**config.mk**
```make
export PLATFORM = ihp-sg13g2
export DESIGN_NAME = rob_commit
export DESIGN_NICKNAME = d
export VERILOG_FILES = /design/src/rtl/rob_commit.sv
export SDC_FILE = /design/constraint.sdc
export NUM_CORES = 1
export LEC_CHECK = 0
export ABC_AREA = 1
export BUFFER_PORTS_ARGS = -buffer_cell sg13g2_buf_2
export CAP_MARGIN = 20
export CORE_MARGIN = 18
export CORE_UTILIZATION = 35
export CTS_CLUSTER_DIAMETER = 30
export DETAILED_ROUTE_END_ITERATION = 8
export GPL_TIMING_DRIVEN = 0
export PLACE_DENSITY = 0.61
export SLEW_MARGIN = 15
export SYNTH_ARGS = -nofsm -noshare
export SYNTH_HDL_FRONTEND = slang
export SYNTH_SLANG_ARGS = --single-unit
```
**constraint.sdc**
```tcl
create_clock -name clk -period 2.6 [get_ports clk]
set_clock_uncertainty 0.1 [all_clocks]
set_input_delay 0.13 -clock clk [delete_from_list [all_inputs] [get_ports clk]]
set_output_delay 0.13 -clock clk [all_outputs]
set_load 0.02 [all_outputs]
```
**src/rtl/rob_commit.sv**
```systemverilog
// rob_commit: reorder buffer for the Tomasulo core.
// Allocates entries in program order, captures CDB results out of order and retires in order.
// On retire it drives the register-file write-back port, pulses a store commit or a flush.
//
// Ports:
//   clk, reset                  clock; synchronous active-high reset
//   allocValid/Op/Dest          issue-side allocation request
//   allocReady, allocTag        combinational accept and tail tag
//   cdbValid/Tag/Data/Mispredict  common data bus result broadcast
//   ROBwriteEnable/Data/Index   registered register-file write (strobe is a one-cycle pulse)
//   storeCommitValid/Tag        registered one-cycle pulse when a sw retires
//   flush                       registered one-cycle pulse after a mispredicted bne retires
//   count                       number of valid entries
module rob_commit #(
  parameter int unsigned DEPTH = 8,
  parameter int unsigned TAG_W = 3
) (
  input  logic             clk,
  input  logic             reset,
  input  logic             allocValid,
  input  logic [5:0]       allocOp,
  input  logic [4:0]       allocDest,
  output logic             allocReady,
  output logic [TAG_W-1:0] allocTag,
  input  logic             cdbValid,
  input  logic [TAG_W-1:0] cdbTag,
  input  logic [31:0]      cdbData,
  input  logic             cdbMispredict,
  output logic             ROBwriteEnable,
  output logic [31:0]      ROBwriteData,
  output logic [4:0]       ROBwriteIndex,
  output logic             storeCommitValid,
  output logic [TAG_W-1:0] storeCommitTag,
  output logic             flush,
  output logic [TAG_W:0]   count
);

  localparam logic [5:0]   OpMaxAlu = 6'd6;
  localparam logic [5:0]   OpSw     = 6'd7;
  localparam logic [5:0]   OpBne    = 6'd8;
  localparam logic [5:0]   OpLi     = 6'd9;
  localparam logic [TAG_W:0]   Depth = (TAG_W+1)'(DEPTH);
  localparam logic [TAG_W-1:0] PtrOne = TAG_W'(1);

  logic [DEPTH-1:0] r_valid, r_done, r_mis;
  logic [5:0]       r_op    [DEPTH];
  logic [4:0]       r_dest  [DEPTH];
  logic [31:0]      r_value [DEPTH];

  logic [TAG_W-1:0] r_head, r_tail;
  logic [TAG_W:0]   r_count;

  logic             r_we, r_sc, r_flush;
  logic [31:0]      r_wdata;
  logic [4:0]       r_widx;
  logic [TAG_W-1:0] r_sct;

  logic           w_cooldown, w_retire, w_flush_now, w_alloc, w_cdb_hit;
  logic           w_reg_write, w_store, w_full;
  logic [5:0]     w_head_op;
  logic [TAG_W:0] w_count_next;

  always_comb begin
    // The register file is edge-triggered on the strobe, so nothing retires while it is high.
    w_cooldown   = r_we;
    w_head_op    = r_op[r_head];
    w_retire     = r_valid[r_head] && r_done[r_head] && !w_cooldown;
    w_flush_now  = w_retire && (w_head_op == OpBne) && r_mis[r_head];
    // Full is judged on the pre-retire count: a full ROB never allocs and retires together.
    w_full       = (r_count == Depth);
    allocReady   = !w_full && !w_flush_now;
    allocTag     = r_tail;
    w_alloc      = allocValid && allocReady;
    w_reg_write  = w_retire && ((w_head_op <= OpMaxAlu) || (w_head_op == OpLi)) &&
                   (r_dest[r_head] != 5'd0);
    w_store      = w_retire && (w_head_op == OpSw);
    // Allocation of the same tag wins over a CDB write.
    w_cdb_hit    = cdbValid && r_valid[cdbTag] && !r_done[cdbTag] &&
                   !(w_alloc && (cdbTag == r_tail));
    w_count_next = r_count + {{TAG_W{1'b0}}, w_alloc} - {{TAG_W{1'b0}}, w_retire};
  end

  always_ff @(posedge clk) begin
    if (reset) begin
      r_valid <= '0;
      r_done  <= '0;
      r_mis   <= '0;
      for (int i = 0; i < int'(DEPTH); i++) begin
        r_op[i]    <= '0;
        r_dest[i]  <= '0;
        r_value[i] <= '0;
      end
      r_head  <= '0;
      r_tail  <= '0;
      r_count <= '0;
      r_we    <= 1'b0;
      r_wdata <= '0;
      r_widx  <= '0;
      r_sc    <= 1'b0;
      r_sct   <= '0;
      r_flush <= 1'b0;
    end else begin
      r_we    <= w_reg_write;
      r_sc    <= w_store;
      r_flush <= w_flush_now;
      if (w_reg_write) begin
        r_widx  <= r_dest[r_head];
        r_wdata <= r_value[r_head];
      end
      if (w_store) begin
        r_sct <= r_head;
      end
      if (w_flush_now) begin
        // Mispredict squashes everything, including this cycle's alloc and CDB write.
        r_valid <= '0;
        r_done  <= '0;
        r_mis   <= '0;
        r_head  <= '0;
        r_tail  <= '0;
        r_count <= '0;
      end else begin
        if (w_cdb_hit) begin
          r_done[cdbTag]  <= 1'b1;
          r_value[cdbTag] <= cdbData;
          r_mis[cdbTag]   <= cdbMispredict;
        end
        if (w_retire) begin
          r_valid[r_head] <= 1'b0;
          r_done[r_head]  <= 1'b0;
          r_mis[r_head]   <= 1'b0;
          r_head          <= r_head + PtrOne;
        end
        if (w_alloc) begin
          r_valid[r_tail] <= 1'b1;
          r_done[r_tail]  <= 1'b0;
          r_mis[r_tail]   <= 1'b0;
          r_op[r_tail]    <= allocOp;
          r_dest[r_tail]  <= allocDest;
          r_tail          <= r_tail + PtrOne;
        end
        r_count <= w_count_next;
      end
    end
  end

  assign ROBwriteEnable   = r_we;
  assign ROBwriteData     = r_wdata;
  assign ROBwriteIndex    = r_widx;
  assign storeCommitValid = r_sc;
  assign storeCommitTag   = r_sct;
  assign flush            = r_flush;
  assign count            = r_count;

endmodule

```
* After elaboration in Yosys (flattened, before gate mapping)
Memories as Yosys holds them, arrays and structs flattened. A register that Yosys moved wholly into a read port is not among the register bits.
Index checks and enable logic that the tools add are counted.
** Cells by class
- Add/sub/neg operators :: 4
- $mul :: 0
- Divide/modulo/power cells :: 0
- $lt $le $gt $ge :: 7
- Eq/ne operators :: 5
- Shift-type cells :: 0
- Muxes and demuxes :: 58
- Bitwise operators :: 9
- Reductions and logical operators :: 27
** Operators by type and width (number)
- two-way mux 8 bit :: 18
- bitwise AND 8 bit :: 5
- two-way mux 32 bit :: 1
- OR reduction 32 bit :: 1
- two-way mux 1 bit :: 21
- two-way mux 3 bit :: 7
- logical AND 1 bit :: 16
- NOT 8 bit :: 2
- OR 8 bit :: 2
- binary-select mux 1 bit (select 3 bit) :: 5
- equality test 6 x 4 -> 1 bit, second input constant :: 2
- less-than comparator 3 x 4 -> 1 bit, second input constant :: 3
- demux 1 bit (select 3 bit) :: 3
- >= comparator 3 x 1 -> 1 bit, second input constant :: 3
- bitwise mux 8 bit :: 1
- adder 3 x 1 -> 3 bit, second input constant :: 2
- equality test 6 x 3 -> 1 bit, second input constant :: 1
- <= comparator 6 x 3 -> 1 bit, second input constant :: 1
- two-way mux 6 bit :: 1
- OR reduction 6 bit :: 1
- logical NOT 1 bit :: 5
- two-way mux 5 bit :: 1
- nonzero test 5 bit :: 1
- OR reduction 5 bit :: 1
- 6 further kinds :: 6
** Word-level totals
- Register bits :: 45
- Latch bits :: 0
- Memory bits (writable) :: 344
- ROM bits :: 0
- Bits of input ports :: 51
- Output and inout port bits :: 51
- Word-level logic and storage cells :: 124
- Memories :: 3
** Memory list
- r_value :: words 8, width 32, read ports 1, clocked after memory_dff 1, write ports 8, line 48 : logic [31:0] r_value [DEPTH];
- r_op :: words 8, width 6, read ports 1, clocked after memory_dff 1, write ports 8, line 46 : logic [5:0] r_op [DEPTH];
- r_dest :: words 8, width 5, read ports 1, clocked after memory_dff 1, write ports 8, line 47 : logic [4:0] r_dest [DEPTH];

* Depth between registers and ports, before layout
Gate-level depths: netlist of the first run.
- Word-level depth :: 21
- Gate-level depth with buffers :: 24
- Mapped depth without buffers :: 19

* Worst setup path after synthesis of the first run
No wires, ideal clock.
- Path type :: flip-flop to flip-flop
- From :: reg with a tool-made name
- To :: mem r_value[3][8]
- Setup time :: 0.125 ns
- Arrival time :: 1.595 ns
- Data required time :: 2.375 ns
- Setup slack :: 0.780 ns
- Cell stages (with the launch flop) :: 22
- Buffers on the path :: 5
- Clock period less this slack :: 1.820 ns
- Cell sequence :: dfrbpq_1 > buf_8 > buf_4 > nor3_1 > nand2b_1 > nand3_1 > and2_1 > nor2_2 > nand2_2 > nand3_1 > buf_8 > inv_4 > nand2_2 > nand2_2 > inv_8 > nand2_2 > inv_4 > nand2_2 > buf_8 > buf_16 > nand3_1 > o21ai_1
** RTL lines (line)
- to (decl) :: 48

* Worst setup path in the final report of the first run
- From :: reg r_head[2]
- To :: reg r_wdata[28], in the netlist ROBwriteData[28], read port of r_value
** Between the ends
- Longest elaborated chain between the ends :: 6
- Elaborated cells on any way between the ends :: 8
- Classes of those cells :: 4 x mux; 4 x reduce/logical
** RTL lines
- from (decl) :: line 50 : logic [TAG_W-1:0] r_head, r_tail;
- from (signal assigned) :: line 131 : r_head <= r_head + PtrOne;
- binary-select mux 1 bit (select 3 bit) :: line 67 : w_retire = r_valid[r_head] && r_done[r_head] && !w_cooldown;
- two-way mux 1 bit (not written as such) :: line 67
- logical AND 1 bit (2 in series) :: line 67
- logical AND 1 bit (2 in series) :: line 74 : w_reg_write = w_retire && ((w_head_op <= OpMaxAlu) || (w_head_op == OpLi)) &&
- to (decl) :: line 54 : logic [31:0] r_wdata;
Parallel ways exist; a longest one is shown, timed or not. The select of a mux whose other input is x is not followed.
A chain may end at the register's enable or synchronous reset.

==> results of run 1 <==
## layout make-up
class / count / area (um^2)
flip-flops and latches: 424 / 20800
tie cells: 424 / 3080
clock buffers: 202 / 8920
plain buffers: 178 / 2940
multi-input cells: 1383 / 12600
inverters: 137 / 860
fillers: 5659 / 50200
clock inverters: 79 / 503
repair buffers: 362 / 4460
## worst register-to-register path, stage delays in order, from the launching register on
cell      delay, ps
dfrbpq_1        170
buf_8            80
buf_16           70
nand2_1          70
buf_1           180
buf_2           240
inv_1           200
buf_2           200
buf_1           160
buf_2           200
a22oi_1         130
nand2_1         110
a221oi_1        310
a21oi_1         130
## layout by cell type, fill, tap and decap left out, drive strengths merged
cell type      n
a21o           1
a21oi        132
a221oi        26
a22oi         81
and2           3
and3           3
buf          692
dfrbpq       424
dlygate4sd3   50
inv          216
mux2           3
nand2        220
nand2b        30
nand3        287
nand3b         3
nand4         13
nor2          81
nor2b         22
nor3          33
o21ai        439
tiehi        424
xnor2          2
xor2           4
## state kept, by name, summed over array words and instances, names as in the netlist, 4 cells and up, named ones only
signal and flops:
r_dest 40, r_mis 8, r_op 48, r_valid 8
count 4, r_done 8, ROBwriteData 32, r_value 256
ROBwriteIndex 5
## cells by family (layout without fill, tap and decap cells)
| logic type | Yosys count | in the layout | synth area share, % |
|---|---|---|---|
| and+or+nand+nor | 695 | 695 | 16.1 |
| AOI/OAI and AO/OA | 679 | 679 | 17.4 |
| DFF | 424 | 424 | 56.0 |
| buffers and inverters | 316 | 958 | 9.99 |
| xor gates and xnor gates | 6 | 6 | 0.235 |
| muxes | 3 | 3 | 0.147 |
| other | 1 | 424 | 0.0196 |
## final timing paths
| check | from | end | slack [ps] | cells after the start |
|---|---|---|---|---|
| max | r_head[2] | ROBwriteData[28] | 120 | 13 |
| min | ROBwriteIndex[2] | ROBwriteIndex[2] | 180 | 2 |
| max reg2reg | r_head[2] | ROBwriteData[28] | 120 | 13 |
| min reg2reg | ROBwriteIndex[2] | ROBwriteIndex[2] | 180 | 2 |
## power by group through the flow
| stage | Combinational (mW) | Clock (mW) | Sequential (mW) |
|---|---|---|---|
| 6_report | 0.683 | 14.7 | 9.01 |
| 5_1_grt | 0.742 | 15.1 | 9.01 |
| 4_1_cts | 0.645 | 14.7 | 9.01 |
| 3_5_place_dp | 0.589 | 0 | 9.07 |
| 3_3_place_gp | 0.551 | 0 | 9.06 |
| 2_1_floorplan | 0.359 | 0 | 9.07 |
## routing by layer
| layer | part of all wire [%] | vias to the layer above |
|---|---|---|
| Metal5 | 0.69 | - |
| Metal4 | 8.1 | 43 |
| Metal3 | 43 | 951 |
| Metal2 | 48 | 9217 |
| Metal1 | - | 9391 |
## timing repair
action                                  in CTS  in global routing
resized for setup                          101                129
setup buffers                               13                 39
hold buffers                                49                  1
endpoints found under the setup margin     360                363
pin swaps                                    8                 29
hold endpoints to repair                   336                  1
## stage by stage
step                power, mW  instance area (um^2)
CTS                      24.3                 52900
finish                   24.4                 54200
floorplan                9.43                 40100
global placement         9.62                 41000
global route             24.8                 54200
detailed placement       9.66                 42200
==> impl_metrics.toml, run 1 <==
[die]
num_io_pins = 102
tap_cells = 0
die_h_um = 361
rows = 85
design.core.area_um2 = 104000
start_util_pct = 35.5
die_x_um = 361
die-area_um2 = 131000

[global_route]
overflow = 0
gr-usage-metal4_pct = 1.30
grt_pass1_wl_um = 160000
track_usage_pct = 11.0
busiest_layer = "Metal2"
grt_max_degree = 17
antenna_found_initial = 0
grt_pass1_vias = 19200
gr-usage-metal3_pct = 17.1
use_metal2_pct = 26.5

[synthesis]
yosysMostFrequentCell = "o21ai_1"
synth.area.top_cells = "dfrbpq_1, o21ai_1, nand3_1"
synth_seq_cells = 424
synthCells = 2124
synth_top_area_cell = "dfrbpq_1"
ys_seq_area_share_pct = 56.0
synth_common_cells = "o21ai_1, dfrbpq_1, nand3_1"
ys.flop_type = "dfrbpq_1"
yosysWarnings = 1
avgSynthCellArea_um2 = 17.5
yosysUniqueCellTypes = 34
yosysTopAreaCellShare_pct = 56.0
netlist_area_um2 = 37100

[worst_setup_path]
cpPeakStageDelay_ps = 310
path_delay_family = "buffers and inverters"
endpoint_kind = "flop"
crit_top_cell = "buf_2"
critPathBufInv = 8
cp_cell_sequence = "buf_8 > buf_16 > nand2_1 > buf_1 > buf_2 > inv_1 > buf_2 > buf_1 > buf_2 > a22oi_1 > nand2_1 > a221oi_1 > a21oi_1"
critical_path_arrival_ps = 2640
critPathRequiredTime_ps = 2760
path_class = "flop to flop"
cp_max_fo = 8
slowest_stage = "a221oi_1"
critPathLaunchType = "flop"

[outcome]
outcome = "finished with violations"
violations = "fanout limit"

[clock_network]
htree_levels = 5
clock_tree.root_cell = "buf_16"
cts_sinks = 424
cts_buffer_depth = 4
numCtsBuffers = 184
cts_tree = "done"
cts.clk_slew.worst_paths_ps = 20
insertion_delay_ps = 400

[pwr]
power.share.combinational_pct = 2.8
power.switching_mw = 4.12
p_sw_share_pct = 16.9
seq_power_share_pct = 36.9
clockPowerShare_pct = 60.3
power_leakage_nw = 3630
powerDensity_nw_per_um2 = 450
vdd_drop_max_mv = 16.7
p_int_mw = 20.3

[timing]
period_minus_slack_ps = 2480
finalCritPeriodShare_pct = 95.5
grt_setup_unrepaired = "true"
holdWs_ps = 182
drv_fanout = 1
slew-limit-headroom_pct = 81.9
worst_pin_slew_ps = 454
final-max-slew-violation-count = 0
fmax_mhz = 403
hold_viol = 0
setup_viol = 0
fin_ws_ps = 116
tns_ps = 0

[routing]
drt_wl_total_um = 113000
ant_nets = 0
routedLengthmetal2_um = 54700
vias_per_cell = 6.15
drc = 0
vias = 19600
drt_iter0_markers = 1623
dr_wl_metal3_um = 48400
detail_route.first_pass.iterations = 5
wl_per_cell_um = 35.5
metal4WireLength_um = 9160

[finish]
layoutNonFillerInstCount = 3189
final_util_pct = 51.9
antennaDiodeCount = 0
drive_above_1_share_pct = 19.0
area_growth_pct = 46.1
fin_nets = 3145

[placement]
gp_congestion = 0.489
dp_slack_ps = -1130
hpwl_um = 84100
io_buffers = 96
place_inst = 2808

[job]
max-cap-violations = 0

[hold_path]
hp-class = "flop to flop"
(Power assumes the default switching activity.)
==> inputs of run 2 (changes only) <==
--- a/config.mk
+++ b/config.mk
@@ -13,7 +13,7 @@
 export CTS_CLUSTER_DIAMETER = 30
 export DETAILED_ROUTE_END_ITERATION = 8
 export GPL_TIMING_DRIVEN = 0
-export PLACE_DENSITY = 0.61
+export PLACE_DENSITY = 0.63
 export SLEW_MARGIN = 15
 export SYNTH_ARGS = -nofsm -noshare
 export SYNTH_HDL_FRONTEND = slang
==> constraint.sdc (replaced) <==
create_clock -name clk -period 2.2 [get_ports clk]
set_clock_uncertainty 0.1 [all_clocks]
set_input_delay 0.11 -clock clk [delete_from_list [all_inputs] [get_ports clk]]
set_output_delay 0.11 -clock clk [all_outputs]
set_load 0.02 [all_outputs]
==> run 2 against run 1 <==
  * The flow finishes with violations (fanout limit, setup timing)
  * Via count is 8.9% higher
  * Critical path depth is 11 higher
  * Sequential share of layout area is 3.4 points lower
  * Count of clock-buffer cells in the layout is 1 lower
  * Non-clock buffer count is 150 higher
  * Die area stayed put
  * Maximum frequency is 1.6% higher
  * Register-to-register slack worse by 360 ps
==> impl_metrics.toml, run 2 (synthesized netlist as in run 1, its figures left out) <==
[die]
tap_cells = 0
die_h_um = 361
die-area_um2 = 131000
design.core.area_um2 = 104000
num_io_pins = 102
rows = 85
die_x_um = 361
start_util_pct = 35.5

[timing]
holdWs_ps = 120
fmax_mhz = 409
fin_ws_ps = -245
period_minus_slack_ps = 2450
worst_pin_slew_ps = 434
drv_fanout = 1
slew-limit-headroom_pct = 82.7
final-max-slew-violation-count = 0
hold_viol = 0
finalCritPeriodShare_pct = 111
grt_setup_unrepaired = "true"
setup_viol = 334

[routing]
ant_nets = 0
drc = 0
routedLengthmetal2_um = 59800
dr_wl_metal3_um = 50700
wl_per_cell_um = 37.8
vias_per_cell = 6.40
vias = 21400
detail_route.first_pass.iterations = 5
drt_wl_total_um = 126000
drt_iter0_markers = 1931
metal4WireLength_um = 15000

[worst_setup_path]
rrSetupSlack_ps = -250
path_class = "flop to flop"
critPathLaunchType = "flop"
reg2reg_to = "r_value[0][12]"
slowest_stage = "dfrbpq_2"
critical_path_arrival_ps = 2590
cp_cell_sequence = "buf_8 > inv_8 > buf_16 > buf_16 > nand2_1 > nand3_1 > nand3_1 > nand2_2 > nand3_1 > nor2_2 > nand2_2 > nand3_1 > buf_8 > inv_4 > nand2_2 > nand2_2 > buf_1 > nor2_2 > nand2_2 > buf_8 > buf_16 > buf_16 > buf_16 > o21ai_1"
endpoint_kind = "flop"
cpPeakStageDelay_ps = 180
cp_max_fo = 8
critPathRequiredTime_ps = 2350
r2r_cells = 24

[finish]
drive_above_1_share_pct = 22.6
finish.instance_area_um2 = 59400
largest_reg_flops = 256
top_register = "r_value"
fin_nets = 3295
final_common_cell = "o21ai_1"
final_util_pct = 56.9
area_growth_pct = 60.3
antennaDiodeCount = 0
final_cell_mix = "o21ai_1, tiehi, dfrbpq_1"
biggestRegsByFlops = "r_value x256, r_op x48, r_dest x40"

[hold_path]
hp-class = "input pin to flop"
min_path_cells = 6
hold_path_end = "r_mis[7]"
hold_path_startpoint = "cdbTag[0]"

[pwr]
power_leakage_nw = 3480
powerDensity_nw_per_um2 = 489
vdd_drop_max_mv = 10.9

[clock_network]
insertion_delay_ps = 400
cts.clk_slew.worst_paths_ps = 20
clock_tree.root_cell = "buf_16"
cts_tree = "done"
htree_levels = 5
cts_sinks = 424
numCtsBuffers = 184
cts_buffer_depth = 4

[placement]
dp_slack_ps = -1480
hpwl_um = 83900
gp_congestion = 0.484
dpl_cell_area_um2 = 42200
io_buffers = 96

[global_route]
grt_max_degree = 17
gr-usage-metal4_pct = 2.14
grt_pass1_vias = 20000
overflow = 0
busiest_layer = "Metal2"
antenna_found_initial = 0
gr-usage-metal3_pct = 17.6
grt_pass1_wl_um = 167000
use_metal2_pct = 27.5
track_usage_pct = 11.5

[outcome]
violations = "fanout limit, setup timing"
outcome = "finished with violations"

[job]
max-cap-violations = 0
[run 2: cell types whose count changed in the layout (fill, tap and decap cells not counted), sizes merged]
| cell | delta |
|---|---|
| buf | +149 |
| inv | -1 |
[run 2: timing repair]
item	CTS	global route
setup buffers	105	134
hold buffers	50	0
pin swaps	30	51
setup endpoints to repair	420	411
resized for setup	346	259
hold endpoints to repair	357	0
gates cloned	0	0
[run 2: metal layers]
metal   up-vias  share of wire, %
Metal5        -              0.43
Metal2    10100                47
Metal4       41                12
Metal3     1516                40
Metal1     9700                 -
[run 2: worst max path at each step]
| stage | to | slack (ps) | depth (start not counted) |
|---|---|---|---|
| 6_report | r_value[0][12] | -250 | 24 |
| 3_3_place_gp | ROBwriteData[3] | -310 | 15 |
| 2_1_floorplan | r_value[3][8] | 380 | 21 |
| 3_5_place_dp | r_value[3][23] | -1480 | 27 |
| 4_1_cts | r_value[7][20] | -170 | 27 |
| 5_1_grt | r_value[0][19] | -350 | 25 |
[run 2: area by class of cell]
type	count	area [um^2]
fill	5064	45000
sequential	424	20800
multi-input combinational	1383	12800
timing repair buffer	520	8930
clock buffer	201	8900
buffer	170	3540
tie	424	3080
inverter	137	885
clock inverter	78	494
[run 2: through the flow]
stage | TNS, ps | cells | power, mW
6_report | -34160 | 3337 | 29.0
5_1_grt | -73570 | 3337 | 29.5
4_1_cts | -25800 | 3238 | 28.7
3_5_place_dp | -346840 | 2808 | 11.4
3_3_place_gp | -11850 | 2643 | 11.4
2_1_floorplan | 0 | 2547 | 11.1
[run 2: power by group]
part / total, mW / internal (mW) / switching (mW)
registers: 10.6 / 10.6 / 0.0436
logic: 0.960 / 0.365 / 0.594
clock network: 17.4 / 13.0 / 4.37
total: 29.0 / 24.0 / 5.00
[run 2: worst max-delay path, delay by kind of cell, from the launching register on]
kind / cells / cell delay, ps
AND/OR/NAND/NOR: 12 / 1050
AO/OA/AOI/OAI: 1 / 130
flip-flops: 1 / 180
buffers and inverters: 11 / 830
==> inputs of run 3 (changes only) <==
--- a/config.mk
+++ b/config.mk
@@ -7,7 +7,7 @@
 export LEC_CHECK = 0
 export ABC_AREA = 1
 export BUFFER_PORTS_ARGS = -buffer_cell sg13g2_buf_2
-export CAP_MARGIN = 20
+export CORE_ASPECT_RATIO = 1.4
 export CORE_MARGIN = 18
 export CORE_UTILIZATION = 35
 export CTS_CLUSTER_DIAMETER = 30
==> run 3 against run 2 <==
  * Via count decreased by 0.88%
  * Worst hold slack got worse by 59 ps
  * Design area decreased by 5.3%
  * Die area increased by 0.25%
  * Final cell count decreased by 3.4%
  * Largest cell class unchanged
  * Highest routed layer unchanged
  * The flow still finishes with violations (fanout limit, setup timing)
==> impl_metrics.toml, run 3 (synthesized netlist as in run 1, its figures left out) <==
[finish]
antennaDiodeCount = 0
area_growth_pct = 51.8
drive_above_1_share_pct = 22.0
top_register = "r_value"
final_common_cell = "o21ai_1"
layoutNonFillerInstCount = 3223
final_cell_mix = "o21ai_1, tiehi, dfrbpq_1"
largest_reg_flops = 256
finish.instance_area_um2 = 56300
biggestRegsByFlops = "r_value x256, r_op x48, r_dest x40"
fin_nets = 3187

[placement]
gp_congestion = 0.492
io_buffers = 96
dpl_cell_area_um2 = 42200
hpwl_um = 90000
place_inst = 2808
dp_slack_ps = -1430

[die]
rows = 101
die_h_um = 421
start_util_pct = 35.4
num_io_pins = 102
tap_cells = 0
design.core.area_um2 = 105000
die-area_um2 = 131000
die_x_um = 311

[worst_setup_path]
r2r_cells = 24
critPathLaunchType = "flop"
critPathBufInv = 12
cp_cell_sequence = "buf_8 > inv_4 > buf_8 > buf_8 > nor3_1 > nand2b_1 > nand3_1 > and2_2 > nor2_2 > nand2_2 > nand3_1 > buf_8 > inv_4 > nand2_2 > nand2_2 > inv_8 > buf_16 > nand3_1 > buf_4 > buf_16 > buf_16 > buf_16 > nand3_1 > o21ai_1"
critical_path_arrival_ps = 2520
rrSetupSlack_ps = -220
cp_num_cells = 24
endpoint_kind = "flop"
slowest_stage = "dfrbpq_1"
cp_max_fo = 8
cpPeakStageDelay_ps = 180
critPathRequiredTime_ps = 2300
path_delay_family = "simple AND/OR/NAND/NOR gates"
path_class = "flop to flop"

[global_route]
track_usage_pct = 12.0
grt_pass1_wl_um = 172000
grt_pass1_vias = 19900
grt_max_degree = 17
antenna_found_initial = 0
overflow = 0

[timing]
fmax_mhz = 413
hold_viol = 0
final-max-slew-violation-count = 0
drv_fanout = 1
worst_pin_slew_ps = 434
finalCritPeriodShare_pct = 110
grt_setup_unrepaired = "true"
period_minus_slack_ps = 2420
fin_ws_ps = -220
holdWs_ps = 61.7
slew-limit-headroom_pct = 82.7
setup_viol = 332

[routing]
detail_route.first_pass.iterations = 5
ant_nets = 0
drt_iter0_markers = 2328
drc = 0
drt_wl_total_um = 125000
vias = 21200
wl_per_cell_um = 38.9
vias_per_cell = 6.57

[hold_path]
min_path_cells = 3
hp-class = "input pin to flop"

[clock_network]
numCtsBuffers = 122
cts.clk_slew.worst_paths_ps = 20
insertion_delay_ps = 340
htree_levels = 4
clock_tree.root_cell = "buf_16"
cts_tree = "done"
cts_buffer_depth = 3
cts_sinks = 424

[pwr]
p_int_mw = 20.2
power_leakage_nw = 3600
power.share.combinational_pct = 4.0
powerDensity_nw_per_um2 = 433
p_sw_share_pct = 17.1
clockPowerShare_pct = 52.3
seq_power_share_pct = 43.7
vdd_drop_max_mv = 9.05
power.switching_mw = 4.18

[outcome]
violations = "fanout limit, setup timing"
outcome = "finished with violations"

[job]
max-cap-violations = 0
run 3: final timing paths:
check / start / to
setup / recovery: flop / r_value[1][21]
hold / removal: cdbData[20] / r_value[7][20]
setup reg to reg: flop / r_value[1][21]
hold reg to reg: r_op[5][1] / r_op[5][1]
run 3: layer usage:
layer / wire, um / track usage [%]
Metal5: 460 / 0.0363
Metal4: 19600 / 3.88
Metal3: 45300 / 15.6
Metal2: 59900 / 30.5
run 3: worst register-to-register path, stage by stage, from the launching register on:
cell and delay, ps:
dfrbpq_1 180, buf_8 90, inv_4 30, buf_8 80, buf_8 90, nor3_1 80, nand2b_1 90, nand3_1 70
and2_2 140, nor2_2 100, nand2_2 100, nand3_1 80, buf_8 100, inv_4 20, nand2_2 40, nand2_2 110
inv_8 50, buf_16 70, nand3_1 110, buf_4 150, buf_16 100, buf_16 80, buf_16 80, nand3_1 60
o21ai_1 90
run 3: final cells by class:
cell class	count	area (um^2)
buffer	168	3570
inverter	137	894
multi-input combinational	1383	12800
clock inverter	64	454
clock buffer	147	6280
timing repair buffer	476	8380
sequential	424	20800
fill	5388	48600
tie	424	3080
run 3: what timing repair did:
item                                   in CTS  in global routing
setup buffers                             142                 53
resized for setup                         472                122
setup endpoints to repair                 416                417
endpoints found under the hold margin     284                  8
hold buffers                               46                  1
pin swaps                                  34                 32
run 3: through the flow:
step	power, mW	setup TNS, ps	utilization, %
after global placement	11.4	-5250	39.1
final	24.4	-38780	53.7
after floorplan	11.1	0	-
after CTS	24.2	-29350	52.7
after detailed placement	11.4	-338070	40.3
after global routing	24.8	-87680	53.7
run 3: power by group through the flow:
stage / Sequential (mW) / Clock, mW / Combinational [mW]
5_1_grt: 10.6 / 13.1 / 1.05
4_1_cts: 10.6 / 12.7 / 0.870
6_report: 10.6 / 12.8 / 0.967
3_3_place_gp: 10.7 / 0 / 0.660
2_1_floorplan: 10.7 / 0 / 0.425
3_5_place_dp: 10.7 / 0 / 0.709
